## config.mk

```make
export PLATFORM = ihp-sg13g2
export DESIGN_NAME = custom_subtractor49_17_seq
export DESIGN_NICKNAME = d
export VERILOG_FILES = /design/src/rtl/armflow_sub_pkg.sv /design/src/rtl/ripple_borrow_subtractor_chunk.sv /design/src/rtl/custom_subtractor49_17_seq.sv
export SDC_FILE = /design/constraint.sdc
export NUM_CORES = 1
export LEC_CHECK = 0
export BUFFER_PORTS_ARGS = -buffer_cell sg13g2_buf_2
export CAP_MARGIN = 20
export CORE_UTILIZATION = 55
export CTS_CLUSTER_DIAMETER = 150
export CTS_CLUSTER_SIZE = 4
export DETAILED_ROUTE_END_ITERATION = 10
export HOLD_SLACK_MARGIN = 0.05
export PLACE_DENSITY = 0.76
export SLEW_MARGIN = 0
export SYNTH_ARGS = -nofsm -noshare
export SYNTH_HDL_FRONTEND = slang
export SYNTH_HIERARCHICAL = 1
export SYNTH_SLANG_ARGS = --single-unit
```

## constraint.sdc

```tcl
create_clock -name clk -period 3.3 [get_ports clk]
set_clock_uncertainty 0.1 [all_clocks]
set_input_delay 0.99 -clock clk [delete_from_list [all_inputs] [get_ports clk]]
set_output_delay 0.99 -clock clk [all_outputs]
set_load 0.005 [all_outputs]
```

## src/rtl/armflow_sub_pkg.sv

```systemverilog
// Shared types and widths for the sequential 49-bit minus 17-bit subtractor.
package armflow_sub_pkg;

  localparam int unsigned OPA_W  = 49;
  localparam int unsigned OPB_W  = 17;
  localparam int unsigned DIFF_W = 50;

  typedef enum logic [1:0] {
    IDLE = 2'd0,
    RUN  = 2'd1,
    DONE = 2'd2
  } state_t;

endpackage

```

## src/rtl/ripple_borrow_subtractor_chunk.sv

```systemverilog
// Combinational CHUNK_W-bit ripple-borrow subtractor: {bout, d} = a - b - bin.
module ripple_borrow_subtractor_chunk #(
  parameter int unsigned CHUNK_W = 7
) (
  input  logic [CHUNK_W-1:0] a,
  input  logic [CHUNK_W-1:0] b,
  input  logic               bin,
  output logic [CHUNK_W-1:0] d,
  output logic               bout
);

  always_comb begin : ripple
    logic br;
    br = bin;
    d  = '0;
    for (int i = 0; i < int'(CHUNK_W); i++) begin
      d[i] = a[i] ^ b[i] ^ br;
      br   = (~a[i] & b[i]) | (~(a[i] ^ b[i]) & br);
    end
    bout = br;
  end

endmodule

```

## src/rtl/custom_subtractor49_17_seq.sv

```systemverilog
// Multi-cycle A - {32'b0, B}, LSB-first in CHUNK_W slices (1, 7 or 49).
// Define SUB_SATURATE_EN to clamp the 49-bit result to zero on underflow.
module custom_subtractor49_17_seq
  import armflow_sub_pkg::*;
#(
  parameter int unsigned CHUNK_W = 7
) (
  input  logic              clk,
  input  logic              rst_n,
  input  logic              in_valid,
  output logic              in_ready,
  input  logic [OPA_W-1:0]  A,
  input  logic [OPB_W-1:0]  B,
  output logic              out_valid,
  input  logic              out_ready,
  output logic [DIFF_W-1:0] Diff
);

  localparam int unsigned NUM_CHUNKS = OPA_W / CHUNK_W;
  localparam int unsigned CNT_W      = (NUM_CHUNKS > 1) ? $clog2(NUM_CHUNKS) : 1;
  localparam logic [CNT_W-1:0] LAST_CNT = CNT_W'(NUM_CHUNKS - 1);

  state_t             state_q, state_d;
  logic [CNT_W-1:0]   cnt_q;
  logic [OPA_W-1:0]   a_sh_q, b_sh_q, res_q, res_c;
  logic               borrow_q, bout_c;
  logic [CHUNK_W-1:0] slice_c;
  logic               accept_c, last_c;
  logic [DIFF_W-1:0]  diff_c;

  assign in_ready = (state_q == IDLE);
  assign accept_c = in_valid && (state_q == IDLE);
  assign last_c   = (state_q == RUN) && (cnt_q == LAST_CNT);

  ripple_borrow_subtractor_chunk #(.CHUNK_W(CHUNK_W)) u_chunk (
    .a    (a_sh_q[CHUNK_W-1:0]),
    .b    (b_sh_q[CHUNK_W-1:0]),
    .bin  (borrow_q),
    .d    (slice_c),
    .bout (bout_c)
  );

  // Next state
  always_comb begin
    state_d = state_q;
    unique case (state_q)
      IDLE:    if (accept_c) state_d = RUN;
      RUN:     if (cnt_q == LAST_CNT) state_d = DONE;
      DONE:    if (out_ready) state_d = IDLE;
      default: state_d = IDLE;
    endcase
  end

  always_ff @(posedge clk) begin
    if (!rst_n) begin
      state_q   <= IDLE;
      out_valid <= 1'b0;
    end else begin
      state_q   <= state_d;
      out_valid <= (state_d == DONE);
    end
  end

  // Current slice merged into the partial result
  always_comb begin
    res_c = res_q;
    res_c[cnt_q * CHUNK_W +: CHUNK_W] = slice_c;
  end

`ifdef SUB_SATURATE_EN
  assign diff_c = bout_c ? {1'b1, {OPA_W{1'b0}}} : {1'b0, res_c};
`else
  assign diff_c = {bout_c, res_c};
`endif

  always_ff @(posedge clk) begin
    if (!rst_n) begin
      a_sh_q   <= '0;
      b_sh_q   <= '0;
      res_q    <= '0;
      borrow_q <= 1'b0;
      cnt_q    <= '0;
      Diff     <= '0;
    end else if (accept_c) begin
      a_sh_q   <= A;
      b_sh_q   <= OPA_W'(B);
      res_q    <= '0;
      borrow_q <= 1'b0;
      cnt_q    <= '0;
    end else if (state_q == RUN) begin
      a_sh_q   <= a_sh_q >> CHUNK_W;
      b_sh_q   <= b_sh_q >> CHUNK_W;
      res_q    <= res_c;
      borrow_q <= bout_c;
      cnt_q    <= cnt_q + CNT_W'(1);
      if (last_c) Diff <= diff_c;
    end
  end

endmodule
```

==> results of run 1 <==
## where the power goes
| part | internal, W | switching (W) |
|---|---|---|
| registers | 0.00279 | 0.0000352 |
| logic | 0.000123 | 0.000219 |
| clock network | 0.00144 | 0.000656 |
| total | 0.00435 | 0.000910 |
## kinds of logic after synthesis
kind of cell | Yosys count
flops | 164
other cells | 1
xor+xnor | 14
buf+inv | 104
compound gates | 280
simple gates | 284
## area by class of cell
type	instances	area share, %
sequential	164	44.92
multi-input combinational	578	29.41
timing repair buffer	220	10.18
clock buffer	49	8.410
tie	164	6.655
inverter	10	0.3044
clock inverter	4	0.1217
## metrics by stage
stage | cells | hold slack [ps]
floorplan | 1010 | 169.2
global route | 1189 | 201.3
CTS | 1189 | 186.2
finish | 1189 | 183.4
detailed placement | 1136 | 178.6
global placement | 1136 | 176.4
## routing by layer
layer / track usage, % / part of all wire [%]
Metal2: 24.70 / 52
Metal3: 14.94 / 44
Metal4: 0.1723 / 3.8
Metal5: 0 / 0.13
## worst min-delay path: stages, from the launching register on
cell and delay (ps):
dfrbpq_1 170, nand3_1 40, o21ai_1 40
## registers in the layout, indices dropped and copies added, names as in the netlist
name	flops
Diff	50
a_sh_q	49
res_q	42
b_sh_q	17
cnt_q	3
borrow_q	1
out_valid	1
state_q	1
## worst paths after layout
check | from | end | slack [ps] | depth (start not counted)
max | b_sh_q[0] | res_q[20] | 1030 | 9
min | Diff[31] | Diff[31] | 180 | 2
max reg2reg | b_sh_q[0] | res_q[20] | 1030 | 9
min reg2reg | Diff[31] | Diff[31] | 180 | 2
## placed cells by master, fill, tap and decap left out
| cell | synthesis | layout |
|---|---|---|
| buf_16 | 0 | 16 |
| a21oi_1 | 87 | 87 |
| and3_1 | 2 | 2 |
| nand2_1 | 72 | 72 |
| a221oi_1 | 3 | 3 |
| inv_1 | 10 | 14 |
| nand2b_2 | 1 | 1 |
| nand4_1 | 30 | 30 |
| tiehi | 1 | 164 |
| nor2_1 | 12 | 12 |
| nor3_1 | 3 | 3 |
| xnor2_1 | 12 | 12 |
| buf_8 | 9 | 33 |
| buf_2 | 39 | 123 |
| buf_1 | 35 | 97 |
| or3_1 | 1 | 1 |
| or2_1 | 1 | 1 |
| o21ai_1 | 189 | 189 |
| nand2b_1 | 72 | 72 |
| nor2b_1 | 5 | 5 |
| nor2b_2 | 1 | 1 |
| dfrbpq_1 | 164 | 164 |
| and2_1 | 2 | 2 |
| a22oi_1 | 1 | 1 |
| nand3_1 | 82 | 82 |
| xor2_1 | 2 | 2 |
==> flow_summary.yaml, run 1 <==
critical_path:
  slowest_delay_ps: 340
  crit_chain: "nand2b_1 > nand4_1 > a221oi_1 > a221oi_1 > o21ai_1 > a21oi_1 > xnor2_1 > nand3_1 > o21ai_1"
  crit_arrival_ps: 2390
  critPathLaunchType: "flip-flop"
  cp_slowest_cell: "a221oi_1"
  required_ps: 3420
  crit_type: "reg -> reg"
  critPathBufInv: 0
  critPathTopFamily: "compound AO/OA/AOI/OAI gates"
  endpoint_kind: "flip-flop"
  cp_max_fo: 5
sta:
  relSlewSlack_pct: 86.49
  grt_setup_unrepaired: "no"
  max_freq_mhz: 441.2
  fin_setup_tns_ps: 0
  fin_crit_sh_pct: 68.69
  drv_fanout: 1
  setup_viol: 0
  finalCriticalPeriod_ps: 2267
  tightest_slew_ps: 338.8
  hold_violations: 0
  setup_slack_ps: 1033
  final_max_slew_viol_count: 0
cts:
  cts_sinks: 164
  htreeDepth: 5
  postCtsSetupBuffers: 0
  cts_root_buffer: "buf_8"
  cts_tree: "built"
  holdBufCountCts: 0
  path_clk_slew_ps: 30
  clk_latency_ps: 370
  postCtsResizedCells: 0
  clock_path_buffers: 3
  numCtsBuffers: 49
cells_and_area:
  final_layout_size_suffix_gt1_share_pct: 14.63
  fin_util_pct: 70.06
  syn2layout_area_growth_pct: 24.76
  final_nets: 1257
  regArea_um2: 8034
  diodes: 0
  final_area_um2: 17880
  multi_input_area_um2: 5260
  fill_cells: 1208
yosys:
  synthMuxAreaShare_pct: 0
  synth_common_cells: "o21ai_1, dfrbpq_1, a21oi_1"
  synth_cells: 847
  yosys_warnings: 4
  synth_area_um2: 14340
  yosysSeqAreaShare_pct: 56.04
  synthTopCellsByArea: "dfrbpq_1, o21ai_1, a21oi_1"
  yosys.area.top_type: "dfrbpq_1"
  synth_compound_area_share_pct: 17.85
  synthSimpleGateAreaFrac_pct: 17.43
  synthXorXnorAreaFrac_pct: 1.418
  ys_ff_latch: 164
  yosysUniqueCellTypes: 26
  syn-mean-instance-area_um2: 16.93
  synthFlopType: "dfrbpq_1"
  synth_comb_area_leader: "compound AO/OA/AOI/OAI gates"
  synth_most_common_cell: "o21ai_1"
  yosys.area.top_type_share_pct: 56.04
placement:
  numPortBuffers: 121
  place.gp.congestion: 0.5528
  dp_hpwl_mm: 20.98
  dpl_worst_slack_ps: 1021
  post_dp_cell_area_um2: 16360
routing:
  drtPass1Iterations: 4
  dr_wl_metal4_mm: 1.052
  initialDrtViolationCount: 394
  ant_nets: 0
  drt-metal2-wl_mm: 14.44
  vias: 6764
  drc: 0
  routed-wl-metal3_mm: 12.05
  drt_wl_total_mm: 27.58
  avgViaCountPerCell: 5.689
  wl_per_cell_um: 23.19
pwr:
  ir_drop_v: 0.005657
  cellPowerDensity_nw_per_um2: 294.3
  finalPower_w: 0.005263
  p_leak_nw: 588.1
job:
  maxCapViolCount: 0
grt:
  antenna_found_initial: 0
  grt_pass1_wl_mm: 43.71
  grt_overflow: 0
  grt_pass1_vias: 6873
  gr-usage-all-layers_pct: 9.681
  grt_max_degree: 17
floorplan:
  coreArea_um2: 25530
  well_tap_count: 0
  io_pins: 122
  die_h_um: 196.4
  num_rows: 42
  dieArea_um2: 38590
  start_util_pct: 56.15
  die_x_um: 196.4
status:
  status: "finished with violations"
  violations: "max-fanout violations"
hold_path:
  hold_class: "reg -> reg"
(Power assumes the default switching activity.)
==> inputs of run 2 (changes only) <==
- CORE_UTILIZATION: 55 -> 51
- PLACE_DENSITY: 0.76 -> 0.73
- clock period: 3.3 -> 1.84 ns (I/O delays scaled with it)
==> run 2 against run 1 <==
  * The run still ends with max-fanout violations unresolved
  * Critical path type unchanged
  * Sequential power is 80% higher
  * Worst hold slack better by 1.6 ps
  * Die area grew 6.4%
==> flow_summary.yaml, run 2 (synthesis results as in run 1) <==
grt:
  grt_pass1_wl_mm: 44.49
  grt_max_degree: 17
  grt_pass1_vias: 6918
  antenna_found_initial: 0
  grt_overflow: 0
  gr-usage-all-layers_pct: 9.246
placement:
  dp_hpwl_mm: 21.70
  place.gp.congestion: 0.5663
  dp_cells: 1167
  numPortBuffers: 121
  dpl_worst_slack_ps: -26.13
  post_dp_cell_area_um2: 16670
cells_and_area:
  top_regs: "Diff x50, a_sh_q x49, res_q x42"
  largest_register_ffs: 50
  final_nets: 1300
  final_area_um2: 18300
  final_layout_size_suffix_gt1_share_pct: 16.07
  fin_util_pct: 67.40
  instances_no_fill: 1232
  final_common_cell: "o21ai_1"
  syn2layout_area_growth_pct: 27.65
  diodes: 0
  regMostFlops: "Diff"
  layout_common_cells: "o21ai_1, tiehi, dfrbpq_1, buf_2, buf_1"
pwr:
  ir_drop_v: 0.006556
  cellPowerDensity_nw_per_um2: 517.8
  p_int_w: 0.007856
  p_seq_share_pct: 53.5
  combPwrFrac_pct: 7.2
  power_frac_clock_pct: 39.3
  p_leak_nw: 662.7
  p_sw_share_pct: 17.09
  switchingPower_w: 0.001619
critical_path:
  required_ps: 1980
  critPathLaunchType: "flip-flop"
  cp_slowest_cell: "nor2b_1"
  endpoint_kind: "flip-flop"
  cp-startpoint: "b_sh_q[1]"
  worstRegToRegCells: 10
  r2r_end: "res_q[6]"
  slowest_delay_ps: 220
  cp_max_fo: 6
  crit_chain: "nor2b_1 > nor2_1 > a221oi_1 > a221oi_1 > o21ai_1 > a21oi_1 > xnor2_1 > nand3_1 > buf_4 > o21ai_1"
  crit_type: "reg -> reg"
  critPathTopFamily: "compound AO/OA/AOI/OAI gates"
  cp-endpoint: "res_q[6]"
  r2r_start: "b_sh_q[1]"
  reg2reg_slack_ps: 30
  critPathBufInv: 1
  critical_path_depth: 10
  crit_arrival_ps: 1940
routing:
  ant_nets: 0
  drt_wl_total_mm: 28.34
  routed-wl-metal3_mm: 12.37
  drtPass1Iterations: 4
  vias: 6903
  dr_wl_metal4_um: 792
  wl_per_cell_um: 23.00
  avgViaCountPerCell: 5.603
  highest_layer: "Metal4"
  initialDrtViolationCount: 407
  drt-metal2-wl_mm: 15.18
  drc: 0
hold_path:
  hold_class: "reg -> reg"
sta:
  tightest_slew_ps: 475.1
  hold_violations: 0
  setup_slack_ps: 33.80
  drv_fanout: 1
  fin_crit_sh_pct: 98.16
  finalCriticalPeriod_ps: 1806
  setup_viol: 0
  final_max_slew_viol_count: 0
  grt_setup_unrepaired: "yes"
  relSlewSlack_pct: 81.05
  max_freq_mhz: 553.6
floorplan:
  die_h_um: 202.7
  well_tap_count: 0
  io_pins: 122
  coreArea_um2: 27150
  start_util_pct: 52.80
  die_x_um: 202.7
  num_rows: 43
  dieArea_um2: 41070
cts:
  path_clk_slew_ps: 30
  holdBufCountCts: 0
  numCtsBuffers: 49
  htreeDepth: 5
  clock_path_buffers: 3
  cts_sinks: 164
  clk_latency_ps: 370
  cts_tree: "built"
  cts_root_buffer: "buf_8"
status:
  status: "finished with violations"
  violations: "max-fanout violations"
job:
  maxCapViolCount: 0
run 2: cell types whose count changed in the layout (fill, tap and decap cells not counted), sizes merged:
cell / change
buf: +43
run 2: per-stage QoR:
stage / TNS [ps] / hold WS, ps / total power [W]
2_1_floorplan: 0 / 169.2 / 0.005531
3_3_place_gp: 0 / 177.1 / 0.005733
3_5_place_dp: -83.62 / 180.3 / 0.005746
4_1_cts: 0 / 188.0 / 0.009478
5_1_grt: -602.0 / 195.1 / 0.009761
6_report: 0 / 185.0 / 0.009476
run 2: layer usage:
layer   GRT usage, %  up-vias
Metal1             -     3683
Metal2         23.77     3067
Metal3         14.22      153
Metal4       0.06473        0
Metal5             0        -
run 2: repair_timing:
item | CTS | global route
gates resized for setup | 0 | 5
setup endpoints to repair | 5 | 26
pin swaps | 0 | 11
setup buffers | 1 | 12
run 2: tightest hold or removal path: stages (launching register included):
cell and delay [ps]:
dfrbpq_1 170, nand3_1 40, o21ai_1 40
run 2: how the worst min path moves through the flow:
| stage | startpoint | end | slack [ps] | depth (start not counted) |
|---|---|---|---|---|
| after floorplan | res_q[21] | res_q[21] | 170 | 2 |
| after global placement | Diff[23] | Diff[23] | 180 | 2 |
| after detailed placement | Diff[36] | Diff[36] | 180 | 2 |
| after CTS | Diff[36] | Diff[36] | 190 | 2 |
| after global routing | Diff[21] | Diff[21] | 200 | 2 |
| final | Diff[24] | Diff[24] | 190 | 2 |
run 2: final cells by class:
type	count	area, um2
fill	1343	8851
sequential	164	8040
multi-input combinational	578	5267
timing repair buffer	263	2223
clock buffer	49	1504
tie	164	1190
inverter	10	54.43
clock inverter	4	21.77
run 2: power groups by stage:
stage | combinational [W] | clock (W) | sequential [W]
6_report | 0.000682 | 0.00373 | 0.00507
5_1_grt | 0.000762 | 0.00392 | 0.00508
4_1_cts | 0.000650 | 0.00376 | 0.00507
3_5_place_dp | 0.000640 | 0 | 0.00511
3_3_place_gp | 0.000631 | 0 | 0.00510
2_1_floorplan | 0.000453 | 0 | 0.00508
==> inputs of run 3 (changes only) <==
- CORE_UTILIZATION: 51 -> 52
- CTS_BUF_LIST: unset -> sg13g2_buf_8
- PLACE_DENSITY: 0.73 -> 0.75
==> run 3 against run 2 <==
  * Clock power down 20%
  * Register-to-register slack about the same
  * Non-clock buffer count down 15
  * Sequential power about the same
  * Utilization down 1.1 points
  * The run still ends with max-fanout violations unresolved
  * Critical endpoint unchanged
  * Setup slack worse by 9.5 ps
==> flow_summary.yaml, run 3 (synthesis results as in run 1) <==
sta:
  fin_crit_sh_pct: 98.68
  final_max_slew_viol_count: 0
  grt_setup_unrepaired: "yes"
  hold_violations: 0
  finalCriticalPeriod_ps: 1816
  drv_fanout: 1
  setup_viol: 0
  relSlewSlack_pct: 84.46
  max_freq_mhz: 550.8
  tightest_slew_ps: 389.6
cts:
  clk_latency_ps: 300
  cts_root_buffer: "buf_8"
  cts_tree: "built"
  path_clk_slew_ps: 30
  cts_sinks: 164
  htreeDepth: 5
  numCtsBuffers: 49
  clock_path_buffers: 3
routing:
  drc: 0
  avgViaCountPerCell: 5.700
  drt_wl_total_mm: 27.79
  vias: 6937
  drtPass1Iterations: 4
  initialDrtViolationCount: 339
  ant_nets: 0
  wl_per_cell_um: 22.83
pwr:
  p_leak_nw: 667.0
  finalPower_w: 0.008752
  p_sw_share_pct: 17.45
  p_seq_share_pct: 57.9
  p_int_w: 0.007225
  ir_drop_v: 0.009936
  combPwrFrac_pct: 7.9
  power_frac_clock_pct: 34.2
  cellPowerDensity_nw_per_um2: 490.3
  switchingPower_w: 0.001527
cells_and_area:
  final_layout_size_suffix_gt1_share_pct: 16.27
  syn2layout_area_growth_pct: 24.52
  diodes: 0
  fin_util_pct: 66.32
  final_common_cell: "o21ai_1"
  final_nets: 1285
  layout_common_cells: "o21ai_1, tiehi, dfrbpq_1, buf_2, buf_1"
  instances_no_fill: 1217
  fill_cells: 1350
  largest_register_ffs: 50
  regMostFlops: "Diff"
  final_area_um2: 17850
  top_regs: "Diff x50, a_sh_q x49, res_q x42"
floorplan:
  dieArea_um2: 40420
  io_pins: 122
  well_tap_count: 0
  start_util_pct: 53.26
  die_x_um: 201.0
  coreArea_um2: 26920
  num_rows: 43
  die_h_um: 201.0
grt:
  grt_pass1_wl_mm: 43.73
  grt_pass1_vias: 7002
  antenna_found_initial: 0
  grt_overflow: 0
  grt_max_degree: 17
  gr-usage-all-layers_pct: 9.354
critical_path:
  crit_arrival_ps: 1890
  cp_slowest_cell: "a221oi_1"
  crit_chain: "nand2b_1 > nand4_1 > a221oi_1 > a221oi_1 > o21ai_1 > a21oi_1 > xnor2_1 > nand3_1 > buf_4 > o21ai_1"
  critPathBufInv: 1
  critPathLaunchType: "flip-flop"
  crit_type: "reg -> reg"
  critPathTopFamily: "compound AO/OA/AOI/OAI gates"
  reg2reg_slack_ps: 20
  endpoint_kind: "flip-flop"
  slowest_delay_ps: 260
  required_ps: 1920
  cp_max_fo: 5
placement:
  place.gp.congestion: 0.5667
  numPortBuffers: 121
  dp_cells: 1156
  post_dp_cell_area_um2: 16570
  dp_hpwl_mm: 21.31
hold_path:
  hold_class: "reg -> reg"
status:
  violations: "max-fanout violations"
  status: "finished with violations"
job:
  maxCapViolCount: 0
## run 3: cell count changes in the layout (fill, tap and decap cells not counted), sizes merged
| cell | delta |
|---|---|
| buf | -15 |
## run 3: power groups by stage
stage                     registers [W]  clock network (W)  logic, W
final                           0.00507            0.00300  0.000688
after global routing            0.00507            0.00321  0.000764
after CTS                       0.00506            0.00303  0.000651
after detailed placement        0.00510                  0  0.000641
after global placement          0.00510                  0  0.000632
after floorplan                 0.00508                  0  0.000453
## run 3: worst min-delay path: cells and delay by family (launching register included)
| family | cells | cell delay [ps] |
|---|---|---|
| DFF | 1 | 170 |
| AOI/OAI and AO/OA | 1 | 40 |
| and+or+nand+nor | 1 | 40 |
## run 3: repair_timing
action	in CTS	in global routing
pin swaps	1	14
resized for setup	0	10
hold buffers	0	0
setup buffers	1	7
endpoints found under the setup margin	5	14
## run 3: area by class of cell
class	instances	area, um2	area share (%)
repair buffers	248	2108	11.81
tie cells	164	1190	6.668
inverters	10	54.43	0.3049
multi-input cells	578	5280	29.58
clock buffers	49	1156	6.475
clock inverters	4	21.77	0.1220
flip-flops and latches	164	8040	45.04
## run 3: path summary, 6_finish.rpt
check,startpoint,end,depth (start not counted)
worst max-delay path,b_sh_q[0],res_q[6],10
worst min-delay path,Diff[18],Diff[18],2
worst max register to register,b_sh_q[0],res_q[6],10
worst min register to register,Diff[18],Diff[18],2
## run 3: per-layer routing
layer   part of all wire (%)  vias up  routed length [um]  GRT usage, %
Metal2                    51     3081               14120         23.22
Metal4                   4.2        0                1158             0
Metal5                     0        -                   0             0
Metal1                     -     3656                   -             -
Metal3                    45      200               12510         15.01
## run 3: stage by stage
| stage | setup WS (ps) | setup TNS [ps] | hold WS (ps) |
|---|---|---|---|
| after floorplan | 122.1 | 0 | 169.2 |
| after global placement | 45.13 | 0 | 178.3 |
| after detailed placement | -60.14 | -270.0 | 181.1 |
| after CTS | 17.59 | 0 | 187.7 |
| after global routing | -107.5 | -932.3 | 198.7 |
| final | 24.32 | 0 | 184.5 |
